### src/rtl/chunk_adder.sv
// chunk_adder: multi-cycle adder/subtractor that processes CHUNK bits per clock.
// Ports:
//   clk, rst            - clock, synchronous active-high reset
//   in_valid/in_ready   - operand handshake (a, b, cin, sub)
//   out_valid/out_ready - result handshake (sum, cout, ovf)
//   cout is the no-borrow flag when sub=1; ovf is signed overflow.

module chunk_adder #(
    parameter int WIDTH = 8,
    parameter int CHUNK = 2
) (
    input  logic             clk,
    input  logic             rst,
    input  logic             in_valid,
    output logic             in_ready,
    input  logic [WIDTH-1:0] a,
    input  logic [WIDTH-1:0] b,
    input  logic             cin,
    input  logic             sub,
    output logic             out_valid,
    input  logic             out_ready,
    output logic [WIDTH-1:0] sum,
    output logic             cout,
    output logic             ovf
);

    localparam int NCH = WIDTH / CHUNK;
    // one extra bit so the counter can step past the last slice without wrapping
    localparam int CW  = $clog2(NCH) + 1;

    typedef enum logic [1:0] {
        IDLE = 2'd0,
        RUN  = 2'd1,
        DONE = 2'd2
    } state_t;

    state_t           state;
    state_t           state_nxt;

    logic [WIDTH-1:0] a_q;
    logic [WIDTH-1:0] b_q;
    logic [WIDTH-1:0] sum_q;
    logic [WIDTH-1:0] sum_nxt;
    logic             carry_q;
    logic             ovf_q;
    logic [CW-1:0]    idx_q;

    logic [CHUNK-1:0] a_sl;
    logic [CHUNK-1:0] b_sl;
    logic [CHUNK:0]   part;
    logic             last;
    logic             accept;

    // ---------------- slice select and partial add ----------------
    always_comb begin
        a_sl    = '0;
        b_sl    = '0;
        sum_nxt = sum_q;
        for (int i = 0; i < NCH; i++) begin
            if (idx_q == CW'(i)) begin
                a_sl = a_q[i*CHUNK +: CHUNK];
                b_sl = b_q[i*CHUNK +: CHUNK];
            end
        end
        part = {1'b0, a_sl} + {1'b0, b_sl} + {{CHUNK{1'b0}}, carry_q};
        for (int i = 0; i < NCH; i++) begin
            if (idx_q == CW'(i)) begin
                sum_nxt[i*CHUNK +: CHUNK] = part[CHUNK-1:0];
            end
        end
    end

    assign last = (idx_q == CW'(NCH - 1));

    // ---------------- FSM ----------------
    always_ff @(posedge clk) begin
        if (rst) begin
            state <= IDLE;
        end else begin
            state <= state_nxt;
        end
    end

    always_comb begin
        state_nxt = state;
        in_ready  = (state == IDLE);
        out_valid = (state == DONE);
        accept    = in_valid && (state == IDLE);
        unique case (state)
            IDLE: begin
                if (accept) begin
                    state_nxt = RUN;
                end
            end
            RUN: begin
                if (last) begin
                    state_nxt = DONE;
                end
            end
            DONE: begin
                if (out_ready) begin
                    state_nxt = IDLE;
                end
            end
            default: begin
                state_nxt = IDLE;
            end
        endcase
    end

    // ---------------- datapath ----------------
    always_ff @(posedge clk) begin
        if (rst) begin
            a_q     <= '0;
            b_q     <= '0;
            sum_q   <= '0;
            carry_q <= 1'b0;
            ovf_q   <= 1'b0;
            idx_q   <= '0;
        end else begin
            case (state)
                IDLE: begin
                    if (accept) begin
                        a_q <= a;
                        // subtraction as a + ~b + ~cin
                        b_q     <= sub ? ~b : b;
                        carry_q <= cin ^ sub;
                        idx_q   <= '0;
                    end
                end
                RUN: begin
                    sum_q   <= sum_nxt;
                    carry_q <= part[CHUNK];
                    idx_q   <= idx_q + 1'b1;
                    if (last) begin
                        // carry into MSB = a^b^s at MSB; xor with carry out
                        ovf_q <= a_q[WIDTH-1] ^ b_q[WIDTH-1]
                               ^ part[CHUNK-1] ^ part[CHUNK];
                    end
                end
                default: begin
                end
            endcase
        end
    end

    assign sum  = sum_q;
    assign cout = carry_q;
    assign ovf  = ovf_q;

endmodule

### config.mk
export PLATFORM = asap7
export DESIGN_NAME = chunk_adder
export DESIGN_NICKNAME = d
export VERILOG_FILES = /design/src/rtl/chunk_adder.sv
export SDC_FILE = /design/constraint.sdc
export NUM_CORES = 1
export LEC_CHECK = 0
export ABC_AREA = 1
export BUFFER_PORTS_ARGS = -buffer_cell BUFx2_ASAP7_75t_R
export CELL_PAD_IN_SITES_DETAIL_PLACEMENT = 0
export CELL_PAD_IN_SITES_GLOBAL_PLACEMENT = 1
export CORE_MARGIN = 1
export CORE_UTILIZATION = 30
export CORNER = BC
export CTS_BUF_LIST = BUFx4_ASAP7_75t_R BUFx8_ASAP7_75t_R
export CTS_CLUSTER_SIZE = 25
export DETAILED_ROUTE_END_ITERATION = 8
export GPL_ROUTABILITY_DRIVEN = 0
export PLACE_DENSITY_LB_ADDON = 0.1
export SYNTH_ARGS = -nofsm -noshare
export SYNTH_HDL_FRONTEND = slang
export SYNTH_SLANG_ARGS = --single-unit
### constraint.sdc
# times in ps, capacitances in fF
create_clock -name clk -period 305 [get_ports clk]
set_clock_uncertainty 10 [all_clocks]
set_input_delay 0 -clock clk [delete_from_list [all_inputs] [get_ports clk]]
set_output_delay 0 -clock clk [all_outputs]
set_load 5 [all_outputs]
### asap7_excerpts/config.mk
# From asap7/config.mk (excerpt)
# A value set with ?= is a default, which the design's own settings replace.
export DONT_USE_CELLS          = *x1p*_ASAP7* *xp*_ASAP7*
export DONT_USE_CELLS          += SDF* ICG*
export MIN_ROUTING_LAYER       ?= M2
export MIN_CLK_ROUTING_LAYER   ?= M4
export MAX_ROUTING_LAYER       ?= M7
### asap7_excerpts/tech.lef
# From asap7/lef/asap7_tech_1x_201209.lef (excerpt)
LAYER M2
  TYPE ROUTING ;
  DIRECTION HORIZONTAL ;
  WIDTH 0.018 ;
  PITCH 0.045 0.036 ;
END M2
LAYER M3
  TYPE ROUTING ;
  DIRECTION VERTICAL ;
  PITCH 0.036 ;
  WIDTH 0.018 ;
END M3
LAYER M4
  TYPE ROUTING ;
  DIRECTION HORIZONTAL ;
  PITCH 0.048 ;
  WIDTH 0.024 ;
END M4
LAYER M5
  TYPE ROUTING ;
  DIRECTION VERTICAL ;
  PITCH 0.048 ;
  WIDTH 0.024 ;
END M5
LAYER M6
  TYPE ROUTING ;
  DIRECTION HORIZONTAL ;
  PITCH 0.064 ;
  WIDTH 0.032 ;
END M6
LAYER M7
  TYPE ROUTING ;
  DIRECTION VERTICAL ;
  PITCH 0.064 ;
  WIDTH 0.032 ;
  TYPE ROUTING ;
  DIRECTION VERTICAL ;
END M7
# From asap7/lef/asap7sc7p5t_28_R_1x_220121a.lef (excerpt)
SITE asap7sc7p5t
  CLASS CORE ;
  SIZE 0.054 BY 0.270 ;
END asap7sc7p5t
### asap7_excerpts/setRC.tcl
# From asap7/setRC.tcl (excerpt)
# kohm/um and fF/um, for estimates until the routed wires are extracted.
set_layer_rc -layer M2 -resistance 4.62311E-02 -capacitance 1.84542E-01
set_layer_rc -layer M3 -resistance 3.63251E-02 -capacitance 1.53955E-01
set_layer_rc -layer M4 -resistance 2.03083E-02 -capacitance 1.89434E-01
set_layer_rc -layer M5 -resistance 1.93005E-02 -capacitance 1.71593E-01
set_layer_rc -layer M6 -resistance 1.18619E-02 -capacitance 1.76146E-01
set_layer_rc -layer M7 -resistance 1.25311E-02 -capacitance 1.47030E-01
set_wire_rc -signal -resistance 3.23151E-02 -capacitance 1.73323E-01
set_wire_rc -clock -resistance 5.13971E-02 -capacitance 1.44549E-01
### asap7_excerpts/cells.lib
/* An excerpt, not the whole library; the values are those that the flow read. It holds, for a
   selection of cell families, the type with the most instances after synthesis (run 1). Some cells
   of the worst setup path after layout (run 1) are included. Delay tables are given for some arcs
   of that path. Of an arc's conditions, only those that set its delay on the path are kept. Further
   tables are examples, with their first few index points only. All files have the units and
   conditions of the first. Everything else is left out. */
/* asap7/lib/NLDM/asap7sc7p5t_INVBUF_RVT_FF_nldm_220122.lib.gz */
library (asap7sc7p5t_INVBUF_RVT_FF_nldm_211120) {
  delay_model : table_lookup;
  capacitive_load_unit (1,ff);
  leakage_power_unit : "1pW";
  time_unit : "1ps";
  voltage_unit : "1V";
  nom_temperature : 0;
  nom_voltage : 0.77;
  operating_conditions (PVT_0P77V_0C) {
    process : 1;
    temperature : 0;
    voltage : 0.77;
  }
  cell (INVx1_ASAP7_75t_R) {
    area : 0.04374;
    leakage_power () {
      value : 32.6162;
    }
    pin (Y) {
      direction : output;
      function : "!A";
    }
    pin (A) {
      direction : input;
      capacitance : 0.683716;
      rise_capacitance : 0.683678;
      fall_capacitance : 0.683716;
    }
  }
}
/* asap7/lib/NLDM/asap7sc7p5t_SIMPLE_RVT_FF_nldm_211120.lib.gz */
library (asap7sc7p5t_SIMPLE_RVT_FF_nldm_250407) {
  lu_table_template (delay_template_7x7) {
    variable_1 : input_net_transition;
    variable_2 : total_output_net_capacitance;
  }
  power_lut_template (power_template_7x7) {
    variable_1 : input_transition_time;
    variable_2 : total_output_net_capacitance;
  }
  cell (FAx1_ASAP7_75t_R) {
    area : 0.20412;
    pin (CON) {
      direction : output;
      function : "(!A * !B) + (!A * !CI) + (!B * !CI)";
    }
    pin (SN) {
      direction : output;
      function : "(A * B * !CI) + (A * !B * CI) + (!A * B * CI) + (!A * !B * !CI)";
      timing () {
        related_pin : "A";
        timing_sense : positive_unate;
        timing_type : combinational;
        when : "(B * !CI)";
        cell_fall (delay_template_7x7) {
          index_1 ("5, 10, 20, 40, 80, 160, 320");
          index_2 ("0.72, 1.44, 2.88, 5.76, 11.52, 23.04, 46.08");
          values ( \
            "26.9074, 35.9573, 53.8866, 89.5446, 160.719, 303.03, 587.386", \
            "28.2328, 37.3191, 55.275, 90.941, 162.141, 304.508, 589.011", \
            "30.541, 39.719, 57.7367, 93.4378, 164.741, 307.017, 591.633", \
            "34.4299, 43.9708, 62.355, 98.2969, 169.592, 311.942, 596.311", \
            "40.7412, 51.1259, 70.4789, 107.418, 179.176, 321.575, 606.08", \
            "49.6909, 61.5897, 83.4369, 123.359, 197.517, 340.925, 625.303", \
            "63.1944, 77.2056, 102.421, 147.541, 228.737, 377.575, 664.641" \
          );
        }
      }
    }
    pin (A) {
      direction : input;
      capacitance : 2.04328;
      rise_capacitance : 2.04328;
      fall_capacitance : 2.0414;
    }
    pin (B) {
      direction : input;
      capacitance : 2.24198;
      rise_capacitance : 2.23871;
      fall_capacitance : 2.24198;
    }
    pin (CI) {
      direction : input;
      capacitance : 1.65129;
      rise_capacitance : 1.64904;
      fall_capacitance : 1.65129;
    }
  }
  cell (NAND2x1_ASAP7_75t_R) {
    area : 0.08748;
    cell_leakage_power : 73.0228;
    leakage_power () {
      value : 73.0228;
    }
    pin (Y) {
      direction : output;
      function : "(!A) + (!B)";
      internal_power () {
        related_pin : "B";
        rise_power (power_template_7x7) {
          index_1 ("5, 10");
          index_2 ("0.72, 1.44, 2.88");
          values ( \
            "0.258992, 0.283162, 0.305277", \
            "0.236216, 0.257186, 0.281577" \
          );
        }
      }
    }
    pin (A) {
      direction : input;
      capacitance : 1.07898;
      rise_capacitance : 1.07898;
      fall_capacitance : 1.04531;
    }
    pin (B) {
      direction : input;
      capacitance : 1.08055;
      rise_capacitance : 1.07894;
      fall_capacitance : 1.08055;
    }
  }
  cell (NOR2x1_ASAP7_75t_R) {
    area : 0.08748;
    cell_leakage_power : 45.8729;
    leakage_power () {
      value : 45.8729;
    }
    pin (Y) {
      direction : output;
      function : "(!A * !B)";
    }
    pin (A) {
      direction : input;
      capacitance : 1.08944;
      rise_capacitance : 1.05275;
      fall_capacitance : 1.08944;
    }
    pin (B) {
      direction : input;
      capacitance : 1.10419;
      rise_capacitance : 1.10419;
      fall_capacitance : 1.10223;
    }
  }
}
/* asap7/lib/NLDM/asap7sc7p5t_SEQ_RVT_FF_nldm_220123.lib */
library (asap7sc7p5t_SEQ_RVT_FF_nldm_220123) {
  lu_table_template (delay_template_7x7) {
    variable_1 : input_net_transition;
    variable_2 : total_output_net_capacitance;
  }
  power_lut_template (passive_power_template_7x1) {
    variable_1 : input_transition_time;
  }
  cell (DFFHQNx1_ASAP7_75t_R) {
    area : 0.2916;
    leakage_power () {
      value : 150.698;
    }
    pin (QN) {
      direction : output;
      function : "IQN";
    }
    pin (CLK) {
      direction : input;
      capacitance : 0.52201;
      rise_capacitance : 0.517449;
      fall_capacitance : 0.52201;
      internal_power () {
        when : "(!D * !QN)";
        fall_power (passive_power_template_7x1) {
          index_1 ("5, 10");
          values ( \
            "0.729938, 0.724046" \
          );
        }
      }
    }
    pin (D) {
      direction : input;
      capacitance : 0.62135;
      rise_capacitance : 0.62135;
      fall_capacitance : 0.619256;
    }
    ff (IQN,IQNN) {
      clocked_on : "CLK";
      next_state : "!D";
    }
  }
  cell (DFFHQNx2_ASAP7_75t_R) {
    area : 0.30618;
    pin (QN) {
      direction : output;
      function : "IQN";
      timing () {
        related_pin : "CLK";
        timing_sense : non_unate;
        timing_type : rising_edge;
        cell_fall (delay_template_7x7) {
          index_1 ("5, 10, 20, 40, 80, 160, 320");
          index_2 ("1.44, 2.88, 5.76, 11.52, 23.04, 46.08, 92.16");
          values ( \
            "39.9083, 43.9944, 50.5164, 60.307, 76.102, 104.324, 158.391", \
            "41.4538, 45.5373, 52.0612, 61.8517, 77.669, 105.848, 159.919", \
            "44.188, 48.2708, 54.794, 64.5851, 80.403, 108.583, 162.654", \
            "48.1432, 52.2227, 58.7419, 68.5314, 84.3531, 112.534, 166.609", \
            "53.3144, 57.3981, 63.9267, 73.7042, 89.5405, 117.754, 171.809", \
            "59.9845, 64.0592, 70.5744, 80.354, 96.1821, 124.364, 178.501", \
            "68.22, 72.2877, 78.7983, 88.5969, 104.403, 132.608, 186.727" \
          );
        }
      }
    }
    pin (CLK) {
      direction : input;
      capacitance : 0.521959;
      rise_capacitance : 0.517415;
      fall_capacitance : 0.521959;
    }
    pin (D) {
      direction : input;
      capacitance : 0.621553;
      rise_capacitance : 0.621553;
      fall_capacitance : 0.619432;
    }
    ff (IQN,IQNN) {
      clocked_on : "CLK";
      next_state : "!D";
    }
  }
}
# ---- Word level (Yosys, flattened, before mapping)
# Index checks and enable logic that the tools add are counted.
# W data, S select, Z words.
dict set report totals {
  regBits 31
  input_bits 22
  output_inout_bits 12
  wordCells 54
}
dict set report classes {
  n_addsub 3
  n_eq_ne 8
  muxes 17
  bitwise 5
  n_reduce_logical 11
}
# cell n
set ops {}
lappend ops {{$mux W2} 11}
lappend ops {{$reduce_and A2 Y1} 6}
lappend ops {{$mux W8} 1}
lappend ops {{$not A8 Y8} 1}
lappend ops {{$eq A3 B2 Y1 const B} 2}
lappend ops {{$pmux W2 S3} 1}
lappend ops {{$pmux W3 S2} 1}
lappend ops {{$ne A2 B1 Y1 const B} 2}
lappend ops {{$xor A1 B1 Y1} 4}
lappend ops {{$add A2 B2 Y3} 1}
lappend ops {{$add A3 B1 Y3} 1}
lappend ops {{$add A3 B1 Y3 const B} 1}
lappend ops {{$eq A3 B1 Y1 const B} 1}
lappend ops {{$logic_not A3 Y1} 1}
lappend ops {{$mux W3} 1}
lappend ops {{$reduce_and A3 Y1} 1}
lappend ops {{$eq A2 B1 Y1 const B} 1}
lappend ops {{$eq A2 B2 Y1 const B} 1}
lappend ops {{$logic_not A2 Y1} 1}
lappend ops {{$ne A2 B2 Y1 const B} 1}
lappend ops {{$pmux W1 S2} 1}
lappend ops {{$reduce_bool A2 Y1} 1}
lappend ops {{$logic_and A1 B1 Y1} 1}
lappend ops {{$mux W1} 1}

# ---- Logic depth before layout (Yosys ltp)
# Gate-level depths: netlist (run 1).
dict set report logic_depth {
  word_depth 9
  ltp_mapped 12
  ltp_nobuf 11
}

# ---- Least setup slack after synthesis (run 1)
# Ideal clock, no wire load.
dict set report synth_timing {
  kind {reg-to-reg}
  startpoint {register idx_q[1]}
  endpoint {register ovf_q, in the netlist ovf}
  setup_time_ps 15.4
  arrival_ps 268.9
  required_time_ps 279.6
  slack_ps 10.7
  path_stages_with_launch 12
  n_path_buf 0
  synth_period_minus_slack_ps 294.3
  path_cell_list {DFFHQNx1 > NAND2x2 > NOR2x2 > INVx2 > OAI22x1 > NOR2x1 > FAx1 > FAx1 > XOR2x2 > NAND2x1 > AOI21x1 > NOR2x1}
}
dict set report synth_between {
  elab_chain_len 9
  elab_cells_between_ends 17
  cone_classes {add/sub (2); eq/ne (3); mux (8); bitwise (2); reduce/logical (2)}
}
# item line_no
set synth_lines {}
lappend synth_lines {{start, declared} 46} ;# logic [CW-1:0] idx_q;
lappend synth_lines {{start signal, assigned} 134} ;# idx_q <= idx_q + 1'b1;
lappend synth_lines {{$logic_not A3 Y1} 60} ;# if (idx_q == CW'(i)) begin
lappend synth_lines {{$mux W2 (4 in series)} 60}
lappend synth_lines {{$add A2 B2 Y3} 65} ;# part = {1'b0, a_sl} + {1'b0, b_sl} + {{CHUNK{1'b0}}, carry_q};
lappend synth_lines {{$add A3 B1 Y3} 65}
lappend synth_lines {{$xor A1 B1 Y1 (2 in series)} 138} ;# ^ part[CHUNK-1] ^ part[CHUNK];
lappend synth_lines {{end signal, assigned} 137} ;# ovf_q <= a_q[WIDTH-1] ^ b_q[WIDTH-1]
lappend synth_lines {{end, declared} 45} ;# logic ovf_q;
# Parallel ways exist; a longest one is shown, timed or not.
# A chain may end at the register's enable or synchronous reset.

# ---- Final worst setup path (run 1)
# Ends and elaborated chain as after synthesis.

# ---- The excerpt's cells in the synthesized netlist (run 1)
# cell n area_um2
set synth_cell_usage {}
lappend synth_cell_usage {DFFHQNx1 31 9.040}
lappend synth_cell_usage {INVx1 26 1.137}
lappend synth_cell_usage {NAND2x1 18 1.575}
lappend synth_cell_usage {NOR2x1 16 1.400}
lappend synth_cell_usage {FAx1 2 0.408}
lappend synth_cell_usage {{other types (23)} 104 13.661}
lappend synth_cell_usage {{all cells} 197 27.221}

# ---- Cell delays on the worst setup path of the routed design (run 1)
# With extracted wires. A load is pins plus wire; the timer also models wire resistance, so a delay can differ from the table's value at that load.
dict set report layout_launch {
  kind {reg-to-reg}
  launch_clock_arrival_ps 40.4
}
# cell pins edge_in_out input_wire_delay_ps input_transition_ps output_load_fF arc_delay_ps
set layout_arcs {}
lappend layout_arcs {DFFHQNx2 {CLK to QN} {rise to fall} 0.0 15.9 7.47 56.4}
lappend layout_arcs {NAND2x2 {A to Y} {fall to rise} 0.4 33.9 5.40 22.2}
lappend layout_arcs {INVx1 {A to Y} {rise to fall} 0.6 26.7 1.14 9.8}
lappend layout_arcs {NAND2x1 {B to Y} {fall to rise} 0.1 11.9 2.83 14.3}
lappend layout_arcs {OAI22x1 {A1 to Y} {rise to fall} 0.3 24.2 1.14 12.8}
lappend layout_arcs {NOR2x1 {A to Y} {fall to rise} 0.1 15.0 2.28 13.3}
lappend layout_arcs {FAx1 {B to CON} {rise to fall} 0.1 18.4 2.18 22.1}
lappend layout_arcs {FAx1 {A to SN} {fall to fall} 0.1 32.5 2.78 59.0}
lappend layout_arcs {BUFx3 {A to Y} {fall to fall} 0.2 58.6 1.24 24.2}
lappend layout_arcs {XNOR2x2 {A to Y} {fall to fall} 0.1 7.4 1.13 19.2}
lappend layout_arcs {NAND2x1 {B to Y} {fall to rise} 0.1 8.4 1.19 8.6}
lappend layout_arcs {AOI21x1 {A2 to Y} {rise to fall} 0.1 12.4 1.14 8.2}
lappend layout_arcs {NOR2x1 {B to Y} {fall to rise} 0.1 14.6 0.67 8.0}
dict set report layout_path_end {
  arrival_ps 320.9
  required_time_ps 328.1
  slack_ps 7.2
}

==> results of run 1 <==
-- synthesized netlist by cell type (all sizes together) --
cell / n / area [um^2]
AOI22: 5 / 0.729
INV: 30 / 1.39
AOI211: 8 / 1.40
AOI21: 12 / 1.40
OAI21: 9 / 1.05
NOR3: 1 / 0.160
FA: 2 / 0.408
XOR2: 3 / 0.481
NOR2: 22 / 2.27
AO21: 3 / 0.262
AND3: 6 / 0.714
XNOR2: 11 / 1.76
NAND2: 22 / 2.16
AND2: 6 / 0.583
DFFHQN: 31 / 9.04
OAI22: 4 / 0.583
BUF: 10 / 1.12
OA21: 6 / 0.612
NAND3: 6 / 1.09
-- repair_timing --
item	in CTS	in global routing
gates resized for setup	0	3
hold buffers	77	0
endpoints found under the hold margin	30	0
endpoints found under the setup margin	1	6
setup buffers	0	3
pin swaps	1	3
-- sequential cells by signal, summed over array words and instances, names as in the netlist --
register  count
idx_q         3
ovf           1
cout          1
a_q           8
b_q           8
state         2
sum           8
-- logic make-up (layout without fill, tap and decap cells) --
logic type	Yosys count	after routing	synth area share, %
AOI/OAI and AO/OA	47	47	22.2
xor gates and xnor gates	14	14	8.25
adders and majority gates	2	2	1.50
buffers and inverters	40	155	9.21
DFF	31	31	33.2
and+or+nand+nor	63	63	25.7
-- stage by stage --
step                util, %  instances  setup TNS [ps]  total power [mW]  worst slack [ps]
floorplan                 -        197               0             0.282              10.7
global route           43.3        380           -2.06             0.450             -2.06
finish                 43.3        380               0             0.435              7.22
detailed placement     35.5        292          -0.680             0.297            -0.446
global placement       35.5        292               0             0.297             0.219
CTS                    43.0        377               0             0.435             0.936
-- per-layer routing --
layer | track usage (%) | vias to the layer above | share of wire [%]
M6 | 0 | 0 | 0
M5 | 1.89 | 0 | 4.2
M2 | 10.6 | 992 | 41
M1 | - | 850 | -
M7 | 0 | - | 0
M4 | 1.82 | 22 | 5.2
M3 | 10.3 | 58 | 49
-- where the power goes --
| part | switching [mW] | internal [mW] |
|---|---|---|
| sequential | 0.00973 | 0.167 |
| combinational | 0.0717 | 0.0729 |
| clock | 0.0567 | 0.0566 |
-- worst paths after layout --
kind | from | endpoint | depth (start not counted)
setup / recovery | idx_q[1]$_SDFFE_PP0P_ | ovf$_SDFFE_PP0P_ | 12
hold / removal | rst | sum[6]$_SDFFE_PP0P_ | 5
setup reg to reg | idx_q[1]$_SDFFE_PP0P_ | ovf$_SDFFE_PP0P_ | 12
hold reg to reg | sum[5]$_SDFFE_PP0P_ | sum[5]$_SDFFE_PP0P_ | 3
-- layout make-up --
class	count	share of cell area, %
Sequential cell	31	24.1
Timing Repair Buffer	117	23.0
Clock buffer	6	1.82
Clock inverter	2	0.349
Inverter	30	3.73
Multi-Input combinational cell	126	41.7
Tap cell	68	5.28
-- worst max-delay path: cells and delay by family, from the launching register on --
family                   cells  cell delay (ps)
XOR/XNOR                     1               19
AO/OA/AOI/OAI                2               21
buffers and inverters        2               34
flip-flops                   1               56
adder cells (fa/ha/maj)      2               81
AND/OR/NAND/NOR              5               66
==> impl_metrics.tcl, run 1 <==
set metrics [dict create \
    layout_commonest_cell "BUFx2" \
    grt_pass1_vias 1910 \
    max-clock-path-buffers 2 \
    drt_iter0_drc 25 \
    crit_path_end_kind "register" \
    nNetsFinal 335 \
    synth-seq-cells 31 \
    core_um2 86.8 \
    grt.overflow.total 0 \
    die_height_um 11.5 \
    via_per_inst 5.06 \
    area_growth_pct 38.0 \
    drive_gt1_share_pct 56.1 \
    ys_warn_count 1 \
    max_freq_ghz 3.36 \
    multi_input_area_um2 15.7 \
    netlist_area_um2 27.2 \
    slew_viol_final 0 \
    wl_m3_um 254 \
    wl_m2_um 214 \
    grt_max_degree 21 \
    start_util_pct 31.4 \
    post-dp-hpwl_um 374 \
    die_x_um 11.5 \
    drt_wl_total_um 518 \
    criticalPathCategory "reg -> reg" \
    crit_required_ps 328 \
    worstPathArrival_ps 321 \
    worstMarginPinSlew_ps 137 \
    cp_max_fo 5 \
    drc_errors 0 \
    synthesis.nets 221 \
    clk_pin_slew_ps 16 \
    num_rows 34 \
    design_area_um2 37.6 \
    cts_root_buffer "BUFx4" \
    cts_htree_levels 2 \
    slew_headroom_pct 57.3 \
    seqCellArea_um2 9.07 \
    ir_worst_vdd_mv 2.96 \
    p_leak_nw 22.8 \
    finalCriticalPeriod_ps 298 \
    cts_sinks 31 \
    final_cell_mix "BUFx2, DFFHQNx1, INVx1" \
    ant_nets 0 \
    cp_cell_sequence "NAND2x2, INVx1, NAND2x1, OAI22x1, NOR2x1, FAx1, FAx1, BUFx3, XNOR2x2, NAND2x1, AOI21x1, NOR2x1" \
    min_period_over_period_pct 97.6 \
    ys_seq_area_share_pct 33.2 \
    n_fill_cell 474 \
    wl_m4_um 27 \
    syn_inst 197 \
    fp.dieArea_um2 133 \
    hp-class "in -> reg" \
    hold_violations 0 \
    hold_slack_ps 3.83 \
    rrSetupSlack_ps 7 \
    drt-pass1-iter-count 3 \
    routedWlPerCell_um 1.36 \
    cp-start-kind "register" \
    track_usage_pct 5.05 \
    ys_types 28 \
    cts_tree "done" \
    dpl_cell_area_um2 30.8 \
    status "finished, final reports clean" \
    slowest_delay_ps 59 \
    cp_slowest_cell "FAx1" \
    via_count 1922 \
    finalSetupViolCount 0 \
    avgSynthCellArea_um2 0.138 \
    clk_latency_ps 41 \
    cts_inserted_buffers 5 \
    max_cap_violations 0 \
    n_antenna_cell 0 \
    grt_pass1_wl_um 863 \
    p_per_area_mw_per_mm2 11600 \
    io_buffer_count 33 \
    ios 34 \
]
Power figures use the tool's default switching activity.
==> run 2: changes to the inputs <==
ABC_AREA = default   (was 1)
BUFFER_PORTS_ARGS = -buffer_cell BUFx4_ASAP7_75t_R   (was -buffer_cell BUFx2_ASAP7_75t_R)
MAX_ROUTING_LAYER = M5   (was default)
==> impl_metrics.tcl, run 2 <==
set metrics [dict create \
    post-dp-hpwl_um 351 \
    wl_m4_um 35 \
    start_util_pct 31.3 \
    final_cell_mix "BUFx2, BUFx4, OA211x2" \
    cts_root_buffer "BUFx4" \
    n_fill_cell 408 \
    n_antenna_cell 0 \
    cp_slowest_cell "FAx1" \
    cp-start-kind "register" \
    r2r_start "idx_q[1]$_SDFFE_PP0P_" \
    die_x_um 11.0 \
    hp-start "cin" \
    via_count 1910 \
    worstMarginPinSlew_ps 117 \
    hold_end "cout$_SDFFE_PP0P_" \
    num_rows 32 \
    hold_depth 4 \
    crit_path_end_kind "register" \
    synth-async-reset-ratio_pct 0 \
    slew_viol_final 0 \
    hp-class "in -> reg" \
    worstReg2RegEnd "ovf$_SDFFE_PP0P_" \
    syn_inst 183 \
    rsz0062_at_grt "no" \
    drc_errors 0 \
    fin_tns_setup_ps 0 \
    synth.largest_area_cell "DFFHQNx1" \
    wl_m3_um 241 \
    drt-pass1-iter-count 3 \
    synthesis.nets 207 \
    clk_latency_ps 40 \
    max-clock-path-buffers 2 \
    routedWlPerCell_um 1.51 \
    criticalPathCategory "reg -> reg" \
    avgSynthCellArea_um2 0.132 \
    netlist.area_leader.share_pct 37.5 \
    cp_cell_sequence "BUFx6f, NAND2x1, OA211x2, OAI21x1, FAx1, FAx1, XOR2x2, XNOR2x2, OA211x2" \
    grt_max_degree 29 \
    drt_wl_total_um 492 \
    slew_headroom_pct 63.4 \
    grt.overflow.total 0 \
    ys_warn_count 1 \
    reg2reg_depth 9 \
    drt_iter0_drc 34 \
    cts_htree_levels 2 \
    crit_family "adder cells" \
    core_um2 77.0 \
    cts_setup_buffers 0 \
    grt_pass1_vias 1889 \
    max_cap_violations 0 \
    ys_seq_area_share_pct 37.5 \
    p_leak_nw 21.0 \
    cts_sinks 31 \
    cts_inserted_buffers 5 \
    area_growth_pct 35.0 \
    crit_required_ps 335 \
    via_per_inst 5.88 \
    grt_pass1_wl_um 840 \
    min_period_over_period_pct 88.8 \
    synth.area.top_cells "DFFHQNx1, OA211x2, NAND2x1, XOR2x2, INVx1" \
    hold_violations 0 \
    finalSetupViolCount 0 \
    nNetsFinal 284 \
    p_per_area_mw_per_mm2 12300 \
    crit_buf_inv 1 \
    cts_resized 0 \
    rrSetupSlack_ps 34 \
    slowest_delay_ps 50 \
    ios 34 \
    io_buffer_count 33 \
    die_height_um 11.0 \
    ir_worst_vdd_mv 2.96 \
    cts-hold-fix-buffers 48 \
    ant_nets 0 \
    fp.dieArea_um2 120 \
    yosys.cell_count.top_type "OA211x2" \
    power.total_uw 401 \
    ys_types 27 \
    synth-seq-cells 31 \
    max_freq_ghz 3.69 \
    synth_top_flop_cell "DFFHQNx1" \
    netlist_area_um2 24.1 \
    drive_gt1_share_pct 58.2 \
    wl_m2_um 195 \
    clk_pin_slew_ps 16 \
    layout_commonest_cell "BUFx2" \
    track_usage_pct 7.07 \
    worstPathArrival_ps 301 \
    yosys-top-cells-count "OA211x2, DFFHQNx1, NAND2x1, INVx1, XOR2x2" \
    status "finished, final reports clean" \
    cp_max_fo 18 \
    finalCriticalPeriod_ps 271 \
    cts_tree "done" \
]
## run 2: power breakdown
part	leakage [nW]	total, mW	internal [mW]	switching (mW)
registers	5.03	0.174	0.166	0.00783
logic	15.3	0.115	0.0682	0.0467
clock network	0.614	0.112	0.0566	0.0558
## run 2: metrics by stage
stage	setup WS (ps)	instance area [um^2]	std cells	hold slack [ps]	utilization [%]
after floorplan	19.4	24.1	183	-15.3	-
after global placement	32.5	28.2	269	4.72	36.6
after detailed placement	28.8	28.2	269	5.14	36.6
after CTS	35.9	32.5	325	1.89	42.3
after global routing	28.3	32.5	325	1.66	42.3
final	34.1	32.5	325	2.87	42.3
## run 2: cell families (layout without fill, tap and decap cells)
logic type / after synthesis / count (layout) / synth area share (%)
AO/OA/AOI/OAI: 55 / 55 / 25.1
XOR/XNOR: 12 / 12 / 7.99
buffers and inverters: 39 / 117 / 10.7
flip-flops: 31 / 31 / 37.5
AND/OR/NAND/NOR: 44 / 44 / 17.0
adder cells (fa/ha/maj): 2 / 2 / 1.69
## run 2: worst max path at each step
stage,slack [ps],endpoint,depth (start not counted),startpoint
floorplan,19,ovf$_SDFFE_PP0P_,10,idx_q[1]$_SDFFE_PP0P_
global placement,32,ovf$_SDFFE_PP0P_,9,idx_q[1]$_SDFFE_PP0P_
detailed placement,29,ovf$_SDFFE_PP0P_,9,idx_q[1]$_SDFFE_PP0P_
CTS,36,ovf$_SDFFE_PP0P_,9,idx_q[1]$_SDFFE_PP0P_
global route,28,ovf$_SDFFE_PP0P_,9,idx_q[1]$_SDFFE_PP0P_
finish,34,ovf$_SDFFE_PP0P_,9,idx_q[1]$_SDFFE_PP0P_
## run 2: worst reg2reg max path, stage delays in order (launching register included)
cell,delay (ps)
DFFHQNx1,39
BUFx6f,21
NAND2x1,14
OA211x2,21
OAI21x1,10
FAx1,28
FAx1,50
XOR2x2,31
XNOR2x2,24
OA211x2,21
## run 2: final cells by class
cell class | count | area (um^2) | share of cell area [%]
Timing Repair Buffer | 83 | 7.16 | 22.0
Sequential cell | 31 | 9.04 | 27.8
Inverter | 26 | 1.18 | 3.63
Tap cell | 64 | 1.87 | 5.74
Clock buffer | 6 | 0.685 | 2.11
Multi-Input combinational cell | 113 | 12.5 | 38.3
Clock inverter | 2 | 0.131 | 0.403
## run 2: routing by layer
layer | vias to the layer above | share of wire (%) | track usage (%)
M7 | - | 0 | -
M6 | 0 | 0 | -
M5 | 0 | 3.9 | 2.04
M4 | 21 | 7.1 | 2.06
M3 | 90 | 49 | 10.9
M2 | 1032 | 40 | 11.5
M1 | 767 | - | -
==> run 3: changes to the inputs <==
CORE_UTILIZATION = 41   (was 30)
==> impl_metrics.tcl, run 3 (synthesized netlist as in run 2, its figures left out) <==
set metrics [dict create \
    clk_pin_slew_ps 14 \
    grt_max_degree 29 \
    cp_max_fo 18 \
    drc_errors 0 \
    num_rows 28 \
    drt_wl_total_um 457 \
    ios 34 \
    die_height_um 9.66 \
    cts_inserted_buffers 5 \
    routedWlPerCell_um 1.45 \
    finalSetupViolCount 0 \
    final_cell_mix "BUFx2, BUFx4, OA211x2" \
    crit_required_ps 334 \
    seqPwrFrac_pct 44.1 \
    worstPathArrival_ps 300 \
    die_x_um 9.66 \
    max_cap_violations 0 \
    cts_htree_levels 2 \
    core_um2 57.6 \
    max-clock-path-buffers 2 \
    switching_share_pct 26.7 \
    p_int_uw 289 \
    power.switching_uw 105 \
    hold_slack_ps 0.392 \
    slew_headroom_pct 65.0 \
    cts_sinks 31 \
    hold_end "b_q[5]$_SDFFE_PP0P_" \
    cts-hold-fix-buffers 45 \
    slowest_delay_ps 49 \
    cp-start-kind "register" \
    cts_resized 0 \
    via_count 1838 \
    drive_gt1_share_pct 58.1 \
    clk_latency_ps 41 \
    cts_root_buffer "BUFx4" \
    p_clk_share_pct 27.2 \
    min_period_over_period_pct 88.9 \
    start_util_pct 41.8 \
    fp.dieArea_um2 93.4 \
    cp_cell_sequence "BUFx6f, NAND2x1, OA211x2, OAI21x1, FAx1, FAx1, XOR2x2, XNOR2x2, OA211x2" \
    worstMarginPinSlew_ps 112 \
    utilization_pct 55.9 \
    hold_violations 0 \
    slew_viol_final 0 \
    rsz0062_at_grt "no" \
    p_leak_nw 20.9 \
    max_freq_ghz 3.69 \
    cts_setup_buffers 0 \
    finalCriticalPeriod_ps 271 \
    hold_depth 3 \
    hp-class "in -> reg" \
    area_growth_pct 33.5 \
    drt_iter0_drc 14 \
    layout_commonest_cell "BUFx2" \
    p_per_area_mw_per_mm2 12300 \
    grt_pass1_wl_um 751 \
    fin_tns_setup_ps 0 \
    ant_nets 0 \
    criticalPathCategory "reg -> reg" \
    hp-start "sub" \
    crit_path_end_kind "register" \
    worstReg2RegEnd "ovf$_SDFFE_PP0P_" \
    p_comb_share_pct 28.6 \
    grt_pass1_vias 1739 \
    cp_slowest_cell "FAx1" \
    cts_tree "done" \
    status "finished, final reports clean" \
    n_fill_cell 316 \
    nNetsFinal 283 \
    r2r_start "idx_q[1]$_SDFFE_PP0P_" \
    post-dp-hpwl_um 321 \
    via_per_inst 5.82 \
    drt-pass1-iter-count 3 \
    grt.overflow.total 0 \
    rrSetupSlack_ps 34 \
    reg2reg_depth 9 \
    io_buffer_count 33 \
    ir_worst_vdd_mv 3.07 \
    track_usage_pct 8.49 \
    n_antenna_cell 0 \
]
[run 3: changes by cell type in the layout (fill, tap and decap cells not counted), sizes merged]
cell / previous run / this run
INV: 28 / 27
[run 3: critical path, delay by kind of cell (launching register included)]
family	cells	cell delay, ps
xor gates and xnor gates	2	55
AOI/OAI and AO/OA	3	52
buffers and inverters	1	20
adders and majority gates	2	77
DFF	1	38
and+or+nand+nor	1	12
[run 3: metrics by stage]
step	power, mW	area (um^2)	setup slack (ps)	instances
after floorplan	0.259	24.1	19.4	183
after CTS	0.396	32.1	37.0	316
after detailed placement	0.277	28.1	30.4	263
after global routing	0.404	32.1	28.5	316
after global placement	0.277	28.1	33.7	263
final	0.394	32.1	33.8	316
[run 3: layout make-up]
class | count | area, um^2 | share of cell area [%]
inverter | 26 | 1.18 | 3.67
clock inverter | 1 | 0.0583 | 0.181
timing repair buffer | 82 | 7.06 | 22.0
tap | 56 | 1.63 | 5.08
clock buffer | 7 | 0.714 | 2.22
multi-input combinational | 113 | 12.5 | 38.8
sequential | 31 | 9.04 | 28.1
[run 3: worst max path at each step]
stage	start	endpoint	depth (start not counted)
6_report	idx_q[1]$_SDFFE_PP0P_	ovf$_SDFFE_PP0P_	9
5_1_grt	idx_q[1]$_SDFFE_PP0P_	ovf$_SDFFE_PP0P_	9
4_1_cts	idx_q[1]$_SDFFE_PP0P_	ovf$_SDFFE_PP0P_	9
3_5_place_dp	idx_q[1]$_SDFFE_PP0P_	ovf$_SDFFE_PP0P_	9
3_3_place_gp	idx_q[1]$_SDFFE_PP0P_	ovf$_SDFFE_PP0P_	9
2_1_floorplan	idx_q[1]$_SDFFE_PP0P_	ovf$_SDFFE_PP0P_	10
[run 3: metal layers]
metal	track usage, %	wire, um
M6	-	0
M7	-	0
M4	2.59	30
M2	13.2	180
M3	13.7	230
M5	2.13	15
[run 3: power by group through the flow]
stage,clock network (mW),logic [mW],registers (mW)
global route,0.112,0.118,0.175
detailed placement,0,0.0984,0.179
finish,0.107,0.113,0.174
floorplan,0,0.0819,0.177
global placement,0,0.0978,0.179
CTS,0.108,0.113,0.174
